File: config.mk
export PLATFORM = asap7
export DESIGN_NAME = mult_hilo_ctrl
export DESIGN_NICKNAME = d
export VERILOG_FILES = /design/src/rtl/mult_hilo_ctrl.sv
export SDC_FILE = /design/constraint.sdc
export NUM_CORES = 1
export LEC_CHECK = 0
export BUFFER_PORTS_ARGS = -buffer_cell BUFx4_ASAP7_75t_R
export CORE_MARGIN = 2.5
export CORE_UTILIZATION = 35
export CORNER = WC
export DETAILED_ROUTE_END_ITERATION = 6
export GPL_TIMING_DRIVEN = 0
export PLACE_DENSITY = 0.63
export SLEW_MARGIN = 20
export SYNTH_ARGS = -nofsm -noshare
export SYNTH_HDL_FRONTEND = slang
export SYNTH_SLANG_ARGS = --single-unit
File: constraint.sdc
# times in ps, capacitances in fF
create_clock -name clk -period 1840 [get_ports clk]
set_clock_uncertainty 20 [all_clocks]
set_input_delay 184 -clock clk [delete_from_list [all_inputs] [get_ports clk]]
set_output_delay 184 -clock clk [all_outputs]
set_load 0.5 [all_outputs]
File: src/rtl/mult_hilo_ctrl.sv
// mult_hilo_ctrl -- sequential shift-add unsigned multiplier with HI/LO
// registers and the MFHI/MFLO read path.
//
// A MULTU accepted in IDLE takes 32 RUN cycles (one partial product per
// cycle) plus one DONE cycle, after which the product is committed to HI/LO.
// Any MULTU/MFHI/MFLO arriving while a multiply is in flight is stalled and
// is served in the first IDLE cycle, so reads there see the new HI/LO.
//
// Ports:
//   clk, rst_n     clock, asynchronous active-low reset
//   Signal         funct field of the current instruction
//   valid          Signal/dataA/dataB meaningful this cycle
//   dataA, dataB   multiplicand (rs), multiplier (rt)
//   stall          pipeline must hold the current instruction
//   busy           multiply in progress (state != IDLE)
//   done           one-cycle pulse; HI/LO update on the coming edge
//   hilo_out       MFHI/MFLO read data (0 when rd_valid is low)
//   rd_valid       hilo_out valid for the current MFHI/MFLO
//   hi, lo         architectural HI/LO contents
module mult_hilo_ctrl #(
   parameter logic [5:0] MULTU = 6'b011001,
   parameter logic [5:0] MFHI  = 6'b010000,
   parameter logic [5:0] MFLO  = 6'b010010
) (
   input  logic        clk,
   input  logic        rst_n,
   input  logic [5:0]  Signal,
   input  logic        valid,
   input  logic [31:0] dataA,
   input  logic [31:0] dataB,
   output logic        stall,
   output logic        busy,
   output logic        done,
   output logic [31:0] hilo_out,
   output logic        rd_valid,
   output logic [31:0] hi,
   output logic [31:0] lo
);

   typedef enum logic [1:0] {IDLE, RUN, DONE} state_t;

   state_t      state_q, state_d;
   logic [4:0]  count_q;
   logic [63:0] mcand_q;
   logic [31:0] mplier_q;
   logic [63:0] product_q;
   logic        start;
   logic        is_mul, is_rd;

   assign is_mul = (Signal == MULTU);
   assign is_rd  = (Signal == MFHI) || (Signal == MFLO);

   always_ff @(posedge clk or negedge rst_n) begin
      if (!rst_n) state_q <= IDLE;
      else        state_q <= state_d;
   end

   always_comb begin
      state_d  = state_q;
      start    = 1'b0;
      busy     = (state_q != IDLE);
      done     = (state_q == DONE);
      stall    = 1'b0;
      rd_valid = 1'b0;
      hilo_out = 32'b0;
      case (state_q)
         IDLE: begin
            if (valid && is_mul) begin
               start   = 1'b1;
               state_d = RUN;
            end
            // rst_n gate keeps the read port quiet while reset is held.
            if (rst_n && valid && is_rd) begin
               rd_valid = 1'b1;
               hilo_out = (Signal == MFHI) ? hi : lo;
            end
         end
         RUN: begin
            if (count_q == 5'd31) state_d = DONE;
         end
         DONE: state_d = IDLE;
         default: state_d = IDLE;
      endcase
      if (busy && valid && (is_mul || is_rd)) stall = 1'b1;
   end

   // Datapath: operands are captured once at acceptance, so the input
   // buses are free to change while RUN iterates on the private copies.
   always_ff @(posedge clk or negedge rst_n) begin
      if (!rst_n) begin
         count_q   <= 5'd0;
         mcand_q   <= 64'b0;
         mplier_q  <= 32'b0;
         product_q <= 64'b0;
         hi        <= 32'b0;
         lo        <= 32'b0;
      end else begin
         case (state_q)
            IDLE: begin
               if (start) begin
                  mcand_q   <= {32'b0, dataA};
                  mplier_q  <= dataB;
                  product_q <= 64'b0;
                  count_q   <= 5'd0;
               end
            end
            RUN: begin
               if (mplier_q[0]) product_q <= product_q + mcand_q;
               mcand_q  <= mcand_q << 1;
               mplier_q <= mplier_q >> 1;
               count_q  <= count_q + 5'd1;
            end
            DONE: begin
               hi <= product_q[63:32];
               lo <= product_q[31:0];
            end
            default: ;
         endcase
      end
   end

endmodule

=== After elaboration in Yosys (flattened, before gate mapping) ===
Cells that the tools add are included.

* Bits in writable memories: 0
* Bits in latches: 0
* Memories kept: 0
* Register bits after elaboration: 231
* Bits in read-only memories: 0

* Shift-type cells: 0
* Multiply operators: 0
* Equality and inequality tests: 10
* Order comparisons: 0
* Divide/modulo/power cells: 0
* Add/sub/neg operators: 2
* Muxes and demuxes: 20
* Reduce and logical (&&, ||, !) cells: 13
* Bitwise operators: 0

{| class="wikitable"
|+ Operators by type and width
! kind !! number
|-
| 64-bit one-hot mux with 2 select lines || 2
|-
| 64-bit 2-to-1 mux || 3
|-
| 32-bit 2-to-1 mux || 4
|-
| 64-bit adder || 1
|-
| 32-bit one-hot mux with 2 select lines || 1
|-
| 6-bit by 5-bit equality test with 1-bit output, second input constant || 3
|-
| 5-bit one-hot mux with 2 select lines || 1
|-
| 2-bit inequality test, second input constant || 4
|-
| 5-bit by 1-bit adder with 5-bit output, second input constant || 1
|-
| 5-bit equality test, second input constant || 1
|-
| 1-bit logical AND || 5
|-
| 1-bit 2-to-1 mux || 5
|-
| 5-bit 2-to-1 mux || 1
|-
| 2-bit 2-to-1 mux || 2
|-
| 2-bit one-hot mux with 2 select lines || 1
|-
| 2-bit AND reduction || 2
|-
| 2-bit nonzero test || 2
|-
| 3-bit AND reduction || 1
|-
| 2-bit by 1-bit equality test with 1-bit output, second input constant || 1
|-
| 2-bit equality test, second input constant || 1
|-
| 2-bit zero test || 1
|-
| 1-bit logical OR || 2
|}

=== Logic depth before layout (Yosys ltp) ===
Gate-level depths: netlist of run 1.

* Depth in word-level cells: 6
* Mapped depth: 12
* Gate-level depth less buffers: 11

=== Least setup slack after synthesis of run 1 ===
OpenSTA, ideal clock, no wires.

* Path type: input port to output port
* Start: in Signal[4]
* End: out hilo_out[10]
* Stages on the path: 7
* Arrival time: 485.7 ps
* Path slack: 1150.3 ps
* Cells stage by stage: INVx1 OR3x1 OR3x1 BUFx2 OR3x1 OA211x2 BUFx2

* Cells in the longest elaborated chain, start to end: 5
* Elaborated cells between the ends (all ways): 7
* Those cells by class: eq/ne: 2; mux: 3; reduce/logical: 2

{| class="wikitable"
|+ RTL lines
! item !! line !! text
|-
| start: declaration || 27 || <nowiki>input logic [5:0] Signal,</nowiki>
|-
| 6-bit by 5-bit equality test with 1-bit output (on tied branches) || 51, 75 ||
|-
| 1-bit logical OR || 51 || <nowiki>assign is_rd = (Signal == MFHI) || (Signal == MFLO);</nowiki>
|-
| 1-bit logical AND || 73 || <nowiki>if (rst_n && valid && is_rd) begin</nowiki>
|-
| 32-bit 2-to-1 mux * || 73 ||
|-
| 32-bit 2-to-1 mux * || 66 || <nowiki>case (state_q)</nowiki>
|-
| end: declaration || 34 || <nowiki>output logic [31:0] hilo_out,</nowiki>
|}

Every way passes the cells marked *; elsewhere a longest branch is shown, timed or not.

=== Worst setup path after layout of run 1 ===
* Start: in Signal[2]
* End: out hilo_out[11]

The elaborated chain is that of the path after synthesis.

==> impl_metrics.json, run 1 <==
{
  "status": "completed",
  "synth.avg_cell_area_um2": 0.132,
  "tightest_slew_ps": 153,
  "slew_violations": 0,
  "wl_per_cell_um": 2.98,
  "h-tree-depth": 1,
  "pin_count": 173,
  "cp.depth": 8,
  "cp.required_ps": 1636,
  "syn2layout_area_growth_pct": 15.9,
  "rows": 102,
  "drt_first_iter_violations": 600,
  "overflow": 0,
  "dieArea_um2": 1070,
  "finalSetupViolations": 0,
  "clk_latency_ps": 125,
  "synth_fa_ha_area_share_pct": 1.10,
  "setup_tns_ps": 0,
  "cts_tree": "built",
  "cpLargestDelayFamily": "simple AND/OR/NAND/NOR gates",
  "hold_viol_final": 0,
  "synthArstFlopShare_pct": 100,
  "finalNonFillerCells": 2735,
  "synth.top_cell.area_share_pct": 32.4,
  "path_clk_slew_ps": 23,
  "grt_max_degree": 75,
  "maxSlewHeadroom_pct": 52.3,
  "power_density_nw_per_um2": 2520,
  "grt_pass1_vias": 19100,
  "period_needed_ps": 843,
  "max_freq_ghz": 1.19,
  "fin_area_um2": 313,
  "ff2ff_setup_slack_ps": 1101,
  "die_h_um": 32.8,
  "core_area_um2": 763,
  "crit_arrival_ps": 639,
  "yosys_register_bits": 231,
  "fin_crit_sh_pct": 45.8,
  "drtAntennaViolNets": 0,
  "first_pass_iters": 4,
  "hold_ws_ps": 33.9,
  "worstSetupEndpointType": "output port",
  "rsz0062_at_grt": "false",
  "synth_comb_area_leader": "compound AO/OA/AOI/OAI gates",
  "synth_seq_area_share_pct": 32.4,
  "grt_first_pass_wirelength_um": 11800,
  "placed_cells": 2707,
  "dpl_cell_area_um2": 307,
  "synth_compound_area_share_pct": 30.1,
  "path_common_cell": "OR3x1",
  "dr_wl_m3_um": 3910,
  "critPathMaxFanout": 10,
  "fin_util_pct": 41.1,
  "cts_hold_buf": 0,
  "cts_buffers": 16,
  "root_buffer": "BUFx8",
  "maxCapViolCount": 0,
  "cts_buffer_depth": 3,
  "startpoint_type": "input pin",
  "initial_core_util_pct": 35.4,
  "ir_worst_vdd_v": 0.00101,
  "synth_xor_area_share_pct": 6.52,
  "slowest_stage": "OR3x1",
  "drive_above_1_share_pct": 38.4,
  "fin_nets": 2543,
  "die_w_um": 32.8,
  "max_stage_delay_ps": 88,
  "hold_class": "in -> async",
  "dp_hpwl_um": 6480,
  "synth_ff_type": "DFFASRHQNx1",
  "yosys.area_share.simple_pct": 20.6,
  "detail_route.vias_per_cell": 8.02,
  "post-synth-top-area-cell": "DFFASRHQNx1",
  "critPathKind": "in -> out",
  "synth.distinct_cells": 49,
  "wl_um": 8150,
  "grt_usage_pct": 8.78,
  "n_antenna_cell": 0,
  "cts-resized-gates": 0,
  "cts_setup_buffers": 0,
  "power_leakage_nw": 3760,
  "rr_worst_depth": 11,
  "critPathBufInv": 4,
  "final_cell_mix": "231 x DFFASRHQNx1, 231 x TIEHIx1, 172 x BUFx4, 156 x INVx1, 155 x BUFx2",
  "drc_errors": 0,
  "n_fill_cell": 3872,
  "globalplace.congestion": 0.606,
  "ys_top_cells_by_area": "DFFASRHQNx1 32%, OA211x2 5.4%, NAND2x1 4.9%, OA21x2 4.7%, OAI21x1 4.5%",
  "yosysWarnings": 1,
  "wirelength_m2_um": 2950,
  "clkSinkCount": 231,
  "crit_path_cell_trace": "BUFx4 -> OR3x1 -> OR3x1 -> BUFx2 -> OR3x1 -> OA211x2 -> BUFx2 -> BUFx4",
  "synth_cells": 2046,
  "port_buffers": 172,
  "dr_wl_m4_um": 1090,
  "synth_area_um2": 270,
  "vias": 21900
}
==> worst register-to-register path, delay by kind of cell (launching register included) <==
kind,cells,stage delay (ps)
buffers and inverters,1,47
AND/OR/NAND/NOR,3,153
AO/OA/AOI/OAI,6,316
flip-flops,1,114
adder cells (fa/ha/maj),1,55
==> synth_stat cells, drive strengths merged, types with 14 or more instances <==
master and instances:
OA211 125, OR2 37, OAI22 14, OA21 125, BUF 224, NOR2 68
NAND2 150, INV 156, AOI21 92, XNOR2 39, MAJ 21, OR3 139
AND2 78, AND4 59, DFFASRHQN 231, XOR2 70, AO21 132, AND3 46
AOI211 24, AO221 23, OAI21 105
==> final cells by class <==
class                   instances  area, um2  area share [%]
clock buffers                  20       5.57            1.78
clock inverters                 8      0.933           0.298
tie cells                     231       10.1            3.23
repair buffers                175       19.0            6.07
plain buffers                 224       18.3            5.86
well taps                     256       7.46            2.38
multi-input cells            1434        157            50.2
inverters                     156       6.82            2.18
flip-flops and latches        231       87.6            28.0
==> power breakdown <==
group          internal, W   total, W  switching [W]
logic             0.000239   0.000522       0.000281
registers         0.000145   0.000169      0.0000236
clock network    0.0000515  0.0000981      0.0000464
total             0.000435   0.000790       0.000351
==> flip-flops by register name, summed over array words and instances, names as in the netlist <==
register and cells:
product_q 64, hi 32, lo 32, count_q 5, mplier_q 32, mcand_q 64, state_q 2
==> metal layers <==
metal | vias to the layer above | track usage (%) | part of all wire (%)
M1 | 7728 | - | -
M7 | - | 0 | 0
M5 | 4 | 1.19 | 2.3
M2 | 12400 | 20.4 | 36
M4 | 170 | 3.32 | 13
M3 | 1589 | 17.7 | 48
M6 | 0 | 0 | 0.13
==> logic make-up (layout without fill, tap and decap cells) <==
logic type | after synthesis | count (layout)
and+or+nand+nor | 608 | 608
xor gates and xnor gates | 109 | 109
AOI/OAI and AO/OA | 695 | 695
adders and majority gates | 22 | 22
DFF | 231 | 231
other | 1 | 231
buffers and inverters | 380 | 583
==> through the flow <==
stage	worst slack (ps)	total power, W
2_1_floorplan	1150	0.000614
3_3_place_gp	729	0.000681
3_5_place_dp	1001	0.000687
4_1_cts	1000	0.000785
5_1_grt	984	0.000815
6_report	997	0.000790
==> path summary, 6_finish.rpt <==
kind,to,start
setup / recovery,hilo_out[11],Signal[2]
hold / removal,mcand_q[12],rst_n
setup reg to reg,product_q[46],product_q[1]
hold reg to reg,mplier_q[12],mplier_q[13]
max in group asynchronous,mcand_q[52],rst_n
min in group clk,mplier_q[12],mplier_q[13]
Power figures use the tool's default switching activity.
==> inputs of run 2 (changes only) <==
==> constraint.sdc (replaced) <==
# times in ps, capacitances in fF
create_clock -name clk -period 880 [get_ports clk]
set_clock_uncertainty 20 [all_clocks]
set_input_delay 88 -clock clk [delete_from_list [all_inputs] [get_ports clk]]
set_output_delay 88 -clock clk [all_outputs]
set_load 0.5 [all_outputs]
==> run 2 against run 1 <==
  * Wire length about the same
  * First-iteration DRC count down 2.2%
  * Largest cell class unchanged
  * Sequential power up 110%
  * Sequential share of layout area about the same
  * Total power up 110%
  * Cell count up 0.11%
  * Count of clock-buffer cells in the layout unchanged
  * Combinational power up 110%
==> impl_metrics.json, run 2 (same netlist as run 1, synthesis figures left out) <==
{
  "status": "completed",
  "total_power_w": 0.00165,
  "grt_first_pass_wirelength_um": 11800,
  "cts_buffer_depth": 3,
  "r2r-start": "product_q[1]",
  "maxSlewHeadroom_pct": 42.1,
  "grt_usage_pct": 8.80,
  "overflow": 0,
  "die_h_um": 32.8,
  "wl_per_cell_um": 2.98,
  "rsz0062_at_grt": "false",
  "grt_pass1_vias": 19100,
  "maxCapViolCount": 0,
  "die_w_um": 32.8,
  "finalSetupViolations": 0,
  "h-tree-depth": 1,
  "critPathMaxFanout": 5,
  "critPathKind": "reg -> reg",
  "drive_above_1_share_pct": 38.4,
  "max_freq_ghz": 1.34,
  "detail_route.vias_per_cell": 7.99,
  "initial_core_util_pct": 35.4,
  "dieArea_um2": 1070,
  "ff2ff_setup_slack_ps": 135,
  "reg.largest.list": "mcand_q (64), product_q (64)",
  "cts_buffers": 16,
  "tightest_slew_ps": 185,
  "n_fill_cell": 3872,
  "power_density_nw_per_um2": 5250,
  "n_antenna_cell": 0,
  "startpoint_type": "flip-flop",
  "rows": 102,
  "fin_nets": 2546,
  "drtAntennaViolNets": 0,
  "clk_latency_ps": 125,
  "fin_crit_sh_pct": 84.7,
  "dr_wl_m3_um": 3910,
  "cts_tree": "built",
  "hold_class": "in -> reg",
  "pin_count": 173,
  "power_leakage_nw": 3760,
  "root_buffer": "BUFx8",
  "crit_arrival_ps": 812,
  "path_clk_slew_ps": 24,
  "wl_um": 8160,
  "dp_hpwl_um": 6480,
  "holdPathEnd": "mcand_q[8]",
  "core_area_um2": 763,
  "final_cell_mix": "231 x DFFASRHQNx1, 231 x TIEHIx1, 172 x BUFx4, 157 x BUFx2, 156 x INVx1",
  "period_needed_ps": 745,
  "r2r_end": "product_q[46]",
  "drc_errors": 0,
  "worstSetupEndpointType": "flip-flop",
  "vias": 21900,
  "slew_violations": 0,
  "ir_worst_vdd_v": 0.00210,
  "globalplace.congestion": 0.606,
  "port_buffers": 172,
  "hp-start": "dataA[8]",
  "wirelength_m2_um": 2940,
  "grt_max_degree": 75,
  "syn2layout_area_growth_pct": 16.1,
  "clkSinkCount": 231,
  "fin_util_pct": 41.1,
  "whs_path_depth": 4,
  "rr_worst_depth": 11,
  "first_pass_iters": 4,
  "drt_first_iter_violations": 587,
  "cp.required_ps": 947,
  "dr_wl_m4_um": 1120,
  "hold_viol_final": 0
}
-- run 2: cell types whose count changed in the layout (fill, tap and decap cells not counted), sizes merged --
cell	change
BUF	+3
-- run 2: timing repair --
action | in CTS | in global routing
hold endpoints to repair | 50 | 0
hold buffers | 3 | 0
setup buffers | 0 | 0
-- run 2: layout make-up --
type	count	area, um2	share of cell area, %
Timing Repair Buffer	178	19.3	6.17
Buffer	224	18.3	5.85
Multi-Input combinational cell	1434	157	50.2
Tap cell	256	7.46	2.38
Tie cell	231	10.1	3.22
Clock buffer	20	5.57	1.78
Sequential cell	231	87.6	27.9
Inverter	156	6.82	2.18
Clock inverter	8	0.933	0.298
-- run 2: critical path: stages, from the launching register on --
cell and delay, ps:
DFFASRHQNx1 113, INVx1 46, FAx1 55, OA211x2 76
OR5x1 83, AOI211x1 33, OA211x2 62, OA21x2 50
OA21x2 55, AND2x2 45, OA211x2 41, OR3x1 24
-- run 2: worst max-delay path by stage --
stage / from / endpoint / slack (ps) / depth (start not counted)
detailed placement: product_q[1] / product_q[46] / 160 / 11
CTS: product_q[1] / product_q[46] / 149 / 11
floorplan: mcand_q[0] / product_q[46] / 226 / 12
global route: product_q[1] / product_q[46] / 124 / 11
global placement: rst_n / hilo_out[11] / -39 / 7
finish: product_q[1] / product_q[46] / 135 / 11
-- run 2: power by group --
part	internal, W	switching, W
registers	0.000304	0.0000494
logic	0.000499	0.000588
clock network	0.000108	0.0000963
total	0.000911	0.000733
-- run 2: metrics by stage --
step                setup slack (ps)  setup TNS (ps)  hold slack [ps]  std cells  area (um2)
floorplan                        226               0             39.8       2276         280
global placement               -38.9            -831             60.2       2704         305
detailed placement               160               0             61.8       2707         307
CTS                              149               0             11.1       2738         314
global route                     124               0             10.4       2738         314
finish                           135               0             16.4       2738         314
-- run 2: metal layers --
layer  share of wire [%]  GRT usage (%)  vias up
M3                    48           17.8     1584
M5                   2.4           1.19        0
M2                    36           20.4    12400
M4                    14           3.31      165
M1                     -              -     7734
M7                     0              0        -
M6                     0              0        0
==> inputs of run 3 (changes only) <==
--- a/config.mk
+++ b/config.mk
@@ -11,7 +11,7 @@
 export CORNER = WC
 export DETAILED_ROUTE_END_ITERATION = 6
 export GPL_TIMING_DRIVEN = 0
-export PLACE_DENSITY = 0.63
+export PLACE_DENSITY = 0.65
 export SLEW_MARGIN = 20
 export SYNTH_ARGS = -nofsm -noshare
 export SYNTH_HDL_FRONTEND = slang
==> constraint.sdc (replaced) <==
# times in ps, capacitances in fF
create_clock -name clk -period 630 [get_ports clk]
set_clock_uncertainty 20 [all_clocks]
set_input_delay 63 -clock clk [delete_from_list [all_inputs] [get_ports clk]]
set_output_delay 63 -clock clk [all_outputs]
set_load 0.5 [all_outputs]
==> run 3 against run 2 <==
  * The flow now finishes with violations (setup timing)
  * Sequential cell count is the same
  * Combinational power grew 44%
  * Hold slack lost 5.5 ps
  * Cell count grew 3.9%
  * Wire length shrank 0.99%
  * Die area is the same
  * Clock power grew 40%
  * Sequential share of layout area shrank 0.83 points
  * Utilization grew 1.3 points
  * Worst setup slack lost 200 ps
  * Count of clock-buffer cells in the layout shrank 1
==> impl_metrics.json, run 3 (same netlist as run 1, synthesis figures left out) <==
{
  "fin_area_um2": 323,
  "cts_tree": "built",
  "first_pass_iters": 5,
  "core_area_um2": 763,
  "n_fill_cell": 3757,
  "syn2layout_area_growth_pct": 19.6,
  "fin_ws_ps": -64.8,
  "slowest_stage": "DFFASRHQNx1",
  "clkSinkCount": 231,
  "grt_usage_pct": 8.71,
  "path_clk_slew_ps": 24,
  "die_h_um": 32.8,
  "cts_buffer_depth": 3,
  "hold_viol_final": 0,
  "dpl_cell_area_um2": 307,
  "n_antenna_cell": 0,
  "finalSetupViolations": 45,
  "drt_first_iter_violations": 546,
  "max_freq_ghz": 1.44,
  "clk_latency_ps": 129,
  "drtAntennaViolNets": 0,
  "status": "finished, violations left",
  "maxCapViolCount": 0,
  "fin_util_pct": 42.4,
  "drc_errors": 0,
  "slew_violations": 0,
  "max_stage_delay_ps": 86,
  "power_density_nw_per_um2": 7250,
  "hold_class": "in -> async",
  "ir_worst_vdd_v": 0.00281,
  "crit_path_cell_trace": "BUFx3 -> NOR2x2 -> FAx1 -> OA211x2 -> OR5x1 -> AOI211x1 -> OA211x2 -> OA21x2 -> OA21x2 -> AND2x4 -> OA211x2 -> OR3x1",
  "wl_um": 8080,
  "crit_arrival_ps": 761,
  "dieArea_um2": 1070,
  "dp_hpwl_um": 6460,
  "grt_pass1_vias": 19400,
  "critPathKind": "reg -> reg",
  "cp.required_ps": 697,
  "reg.largest.list": "mcand_q (64), product_q (64)",
  "pin_count": 173,
  "die_w_um": 32.8,
  "initial_core_util_pct": 35.4,
  "h-tree-depth": 1,
  "cts_buffers": 16,
  "final_cell_mix": "248 x BUFx2, 231 x DFFASRHQNx1, 231 x TIEHIx1, 172 x BUFx4, 156 x INVx1",
  "root_buffer": "BUFx8",
  "critPathMaxFanout": 5,
  "path_common_cell": "OA211x2",
  "final_common_cell": "BUFx2",
  "period_needed_ps": 695,
  "power_leakage_nw": 3910,
  "detail_route.vias_per_cell": 7.81,
  "worstSetupEndpointType": "flip-flop",
  "fin_crit_sh_pct": 110,
  "grt_max_degree": 75,
  "overflow": 0,
  "wl_per_cell_um": 2.84,
  "vias": 22200,
  "port_buffers": 172,
  "tightest_slew_ps": 162,
  "failed_checks": "setup timing",
  "globalplace.congestion": 0.612,
  "grt_first_pass_wirelength_um": 11800,
  "rows": 102,
  "rsz0062_at_grt": "true",
  "fin_nets": 2653,
  "drive_above_1_share_pct": 41.4,
  "maxSlewHeadroom_pct": 49.5,
  "startpoint_type": "flip-flop"
}
-- run 3: cell count changes in the layout (fill, tap and decap cells not counted), moves of 3 or more --
| cell | change |
|---|---|
| AO21x1 | -3 |
| AO21x2 | +3 |
| BUFx2 | +91 |
| BUFx3 | +12 |
| BUFx4f | +3 |
| INVx5 | -3 |
| INVx6 | +3 |
-- run 3: final timing paths --
path	from	to	slack [ps]	depth (start not counted)
setup / recovery	mcand_q[0]	product_q[46]	-65	12
hold / removal	rst_n	product_q[13]	11	5
max in group asynchronous	rst_n	product_q[50]	410	6
hold reg to reg	mplier_q[1]	mplier_q[0]	56	1
min in group clk	dataB[15]	mplier_q[15]	13	5
setup reg to reg	mcand_q[0]	product_q[46]	-65	12
-- run 3: through the flow --
stage,hold slack (ps),total power [W],TNS (ps),setup WS [ps],instances
finish,10.9,0.00234,-1351,-64.8,2845
floorplan,14.8,0.00179,-75.0,-18.4,2276
CTS,7.23,0.00231,-1013,-63.2,2827
detailed placement,49.2,0.00199,-1953,-85.8,2707
global route,6.36,0.00242,-2073,-79.0,2845
global placement,60.9,0.00198,-9045,-237,2704
-- run 3: repair_timing --
action / in CTS / in global routing
hold buffers: 68 / 0
hold endpoints to repair: 232 / 0
setup buffers: 25 / 18
pin swaps: 32 / 34
setup endpoints to repair: 69 / 74
-- run 3: critical path: cells and delay by family (launching register included) --
family	cells	cell delay, ps
flops	1	86
compound gates	6	307
buf+inv	1	38
fa+ha+maj	1	44
simple gates	4	156
-- run 3: routing by layer --
layer | wire, um | global-route usage (%) | up-vias
M2 | 2870 | 19.8 | 12500
M3 | 4000 | 18.3 | 1519
M1 | - | - | 7941
M7 | 0 | 0 | -
M6 | 0 | 0 | 0
M4 | 927 | 2.23 | 207
M5 | 286 | 1.74 | 2
-- run 3: final cells by class --
type | instances | area, um2 | share of cell area, %
clock inverter | 9 | 2.14 | 0.663
clock buffer | 19 | 5.15 | 1.59
sequential | 231 | 87.6 | 27.1
inverter | 156 | 6.82 | 2.11
multi-input combinational | 1434 | 158 | 48.9
tap | 256 | 7.46 | 2.31
timing repair buffer | 285 | 27.4 | 8.49
tie | 231 | 10.1 | 3.13
buffer | 224 | 18.5 | 5.73
-- run 3: where the power goes --
| part | internal (W) | switching, W |
|---|---|---|
| Clock | 0.000144 | 0.000141 |
| Sequential | 0.000424 | 0.0000646 |
| Combinational | 0.000731 | 0.000834 |
| Total | 0.00130 | 0.00104 |
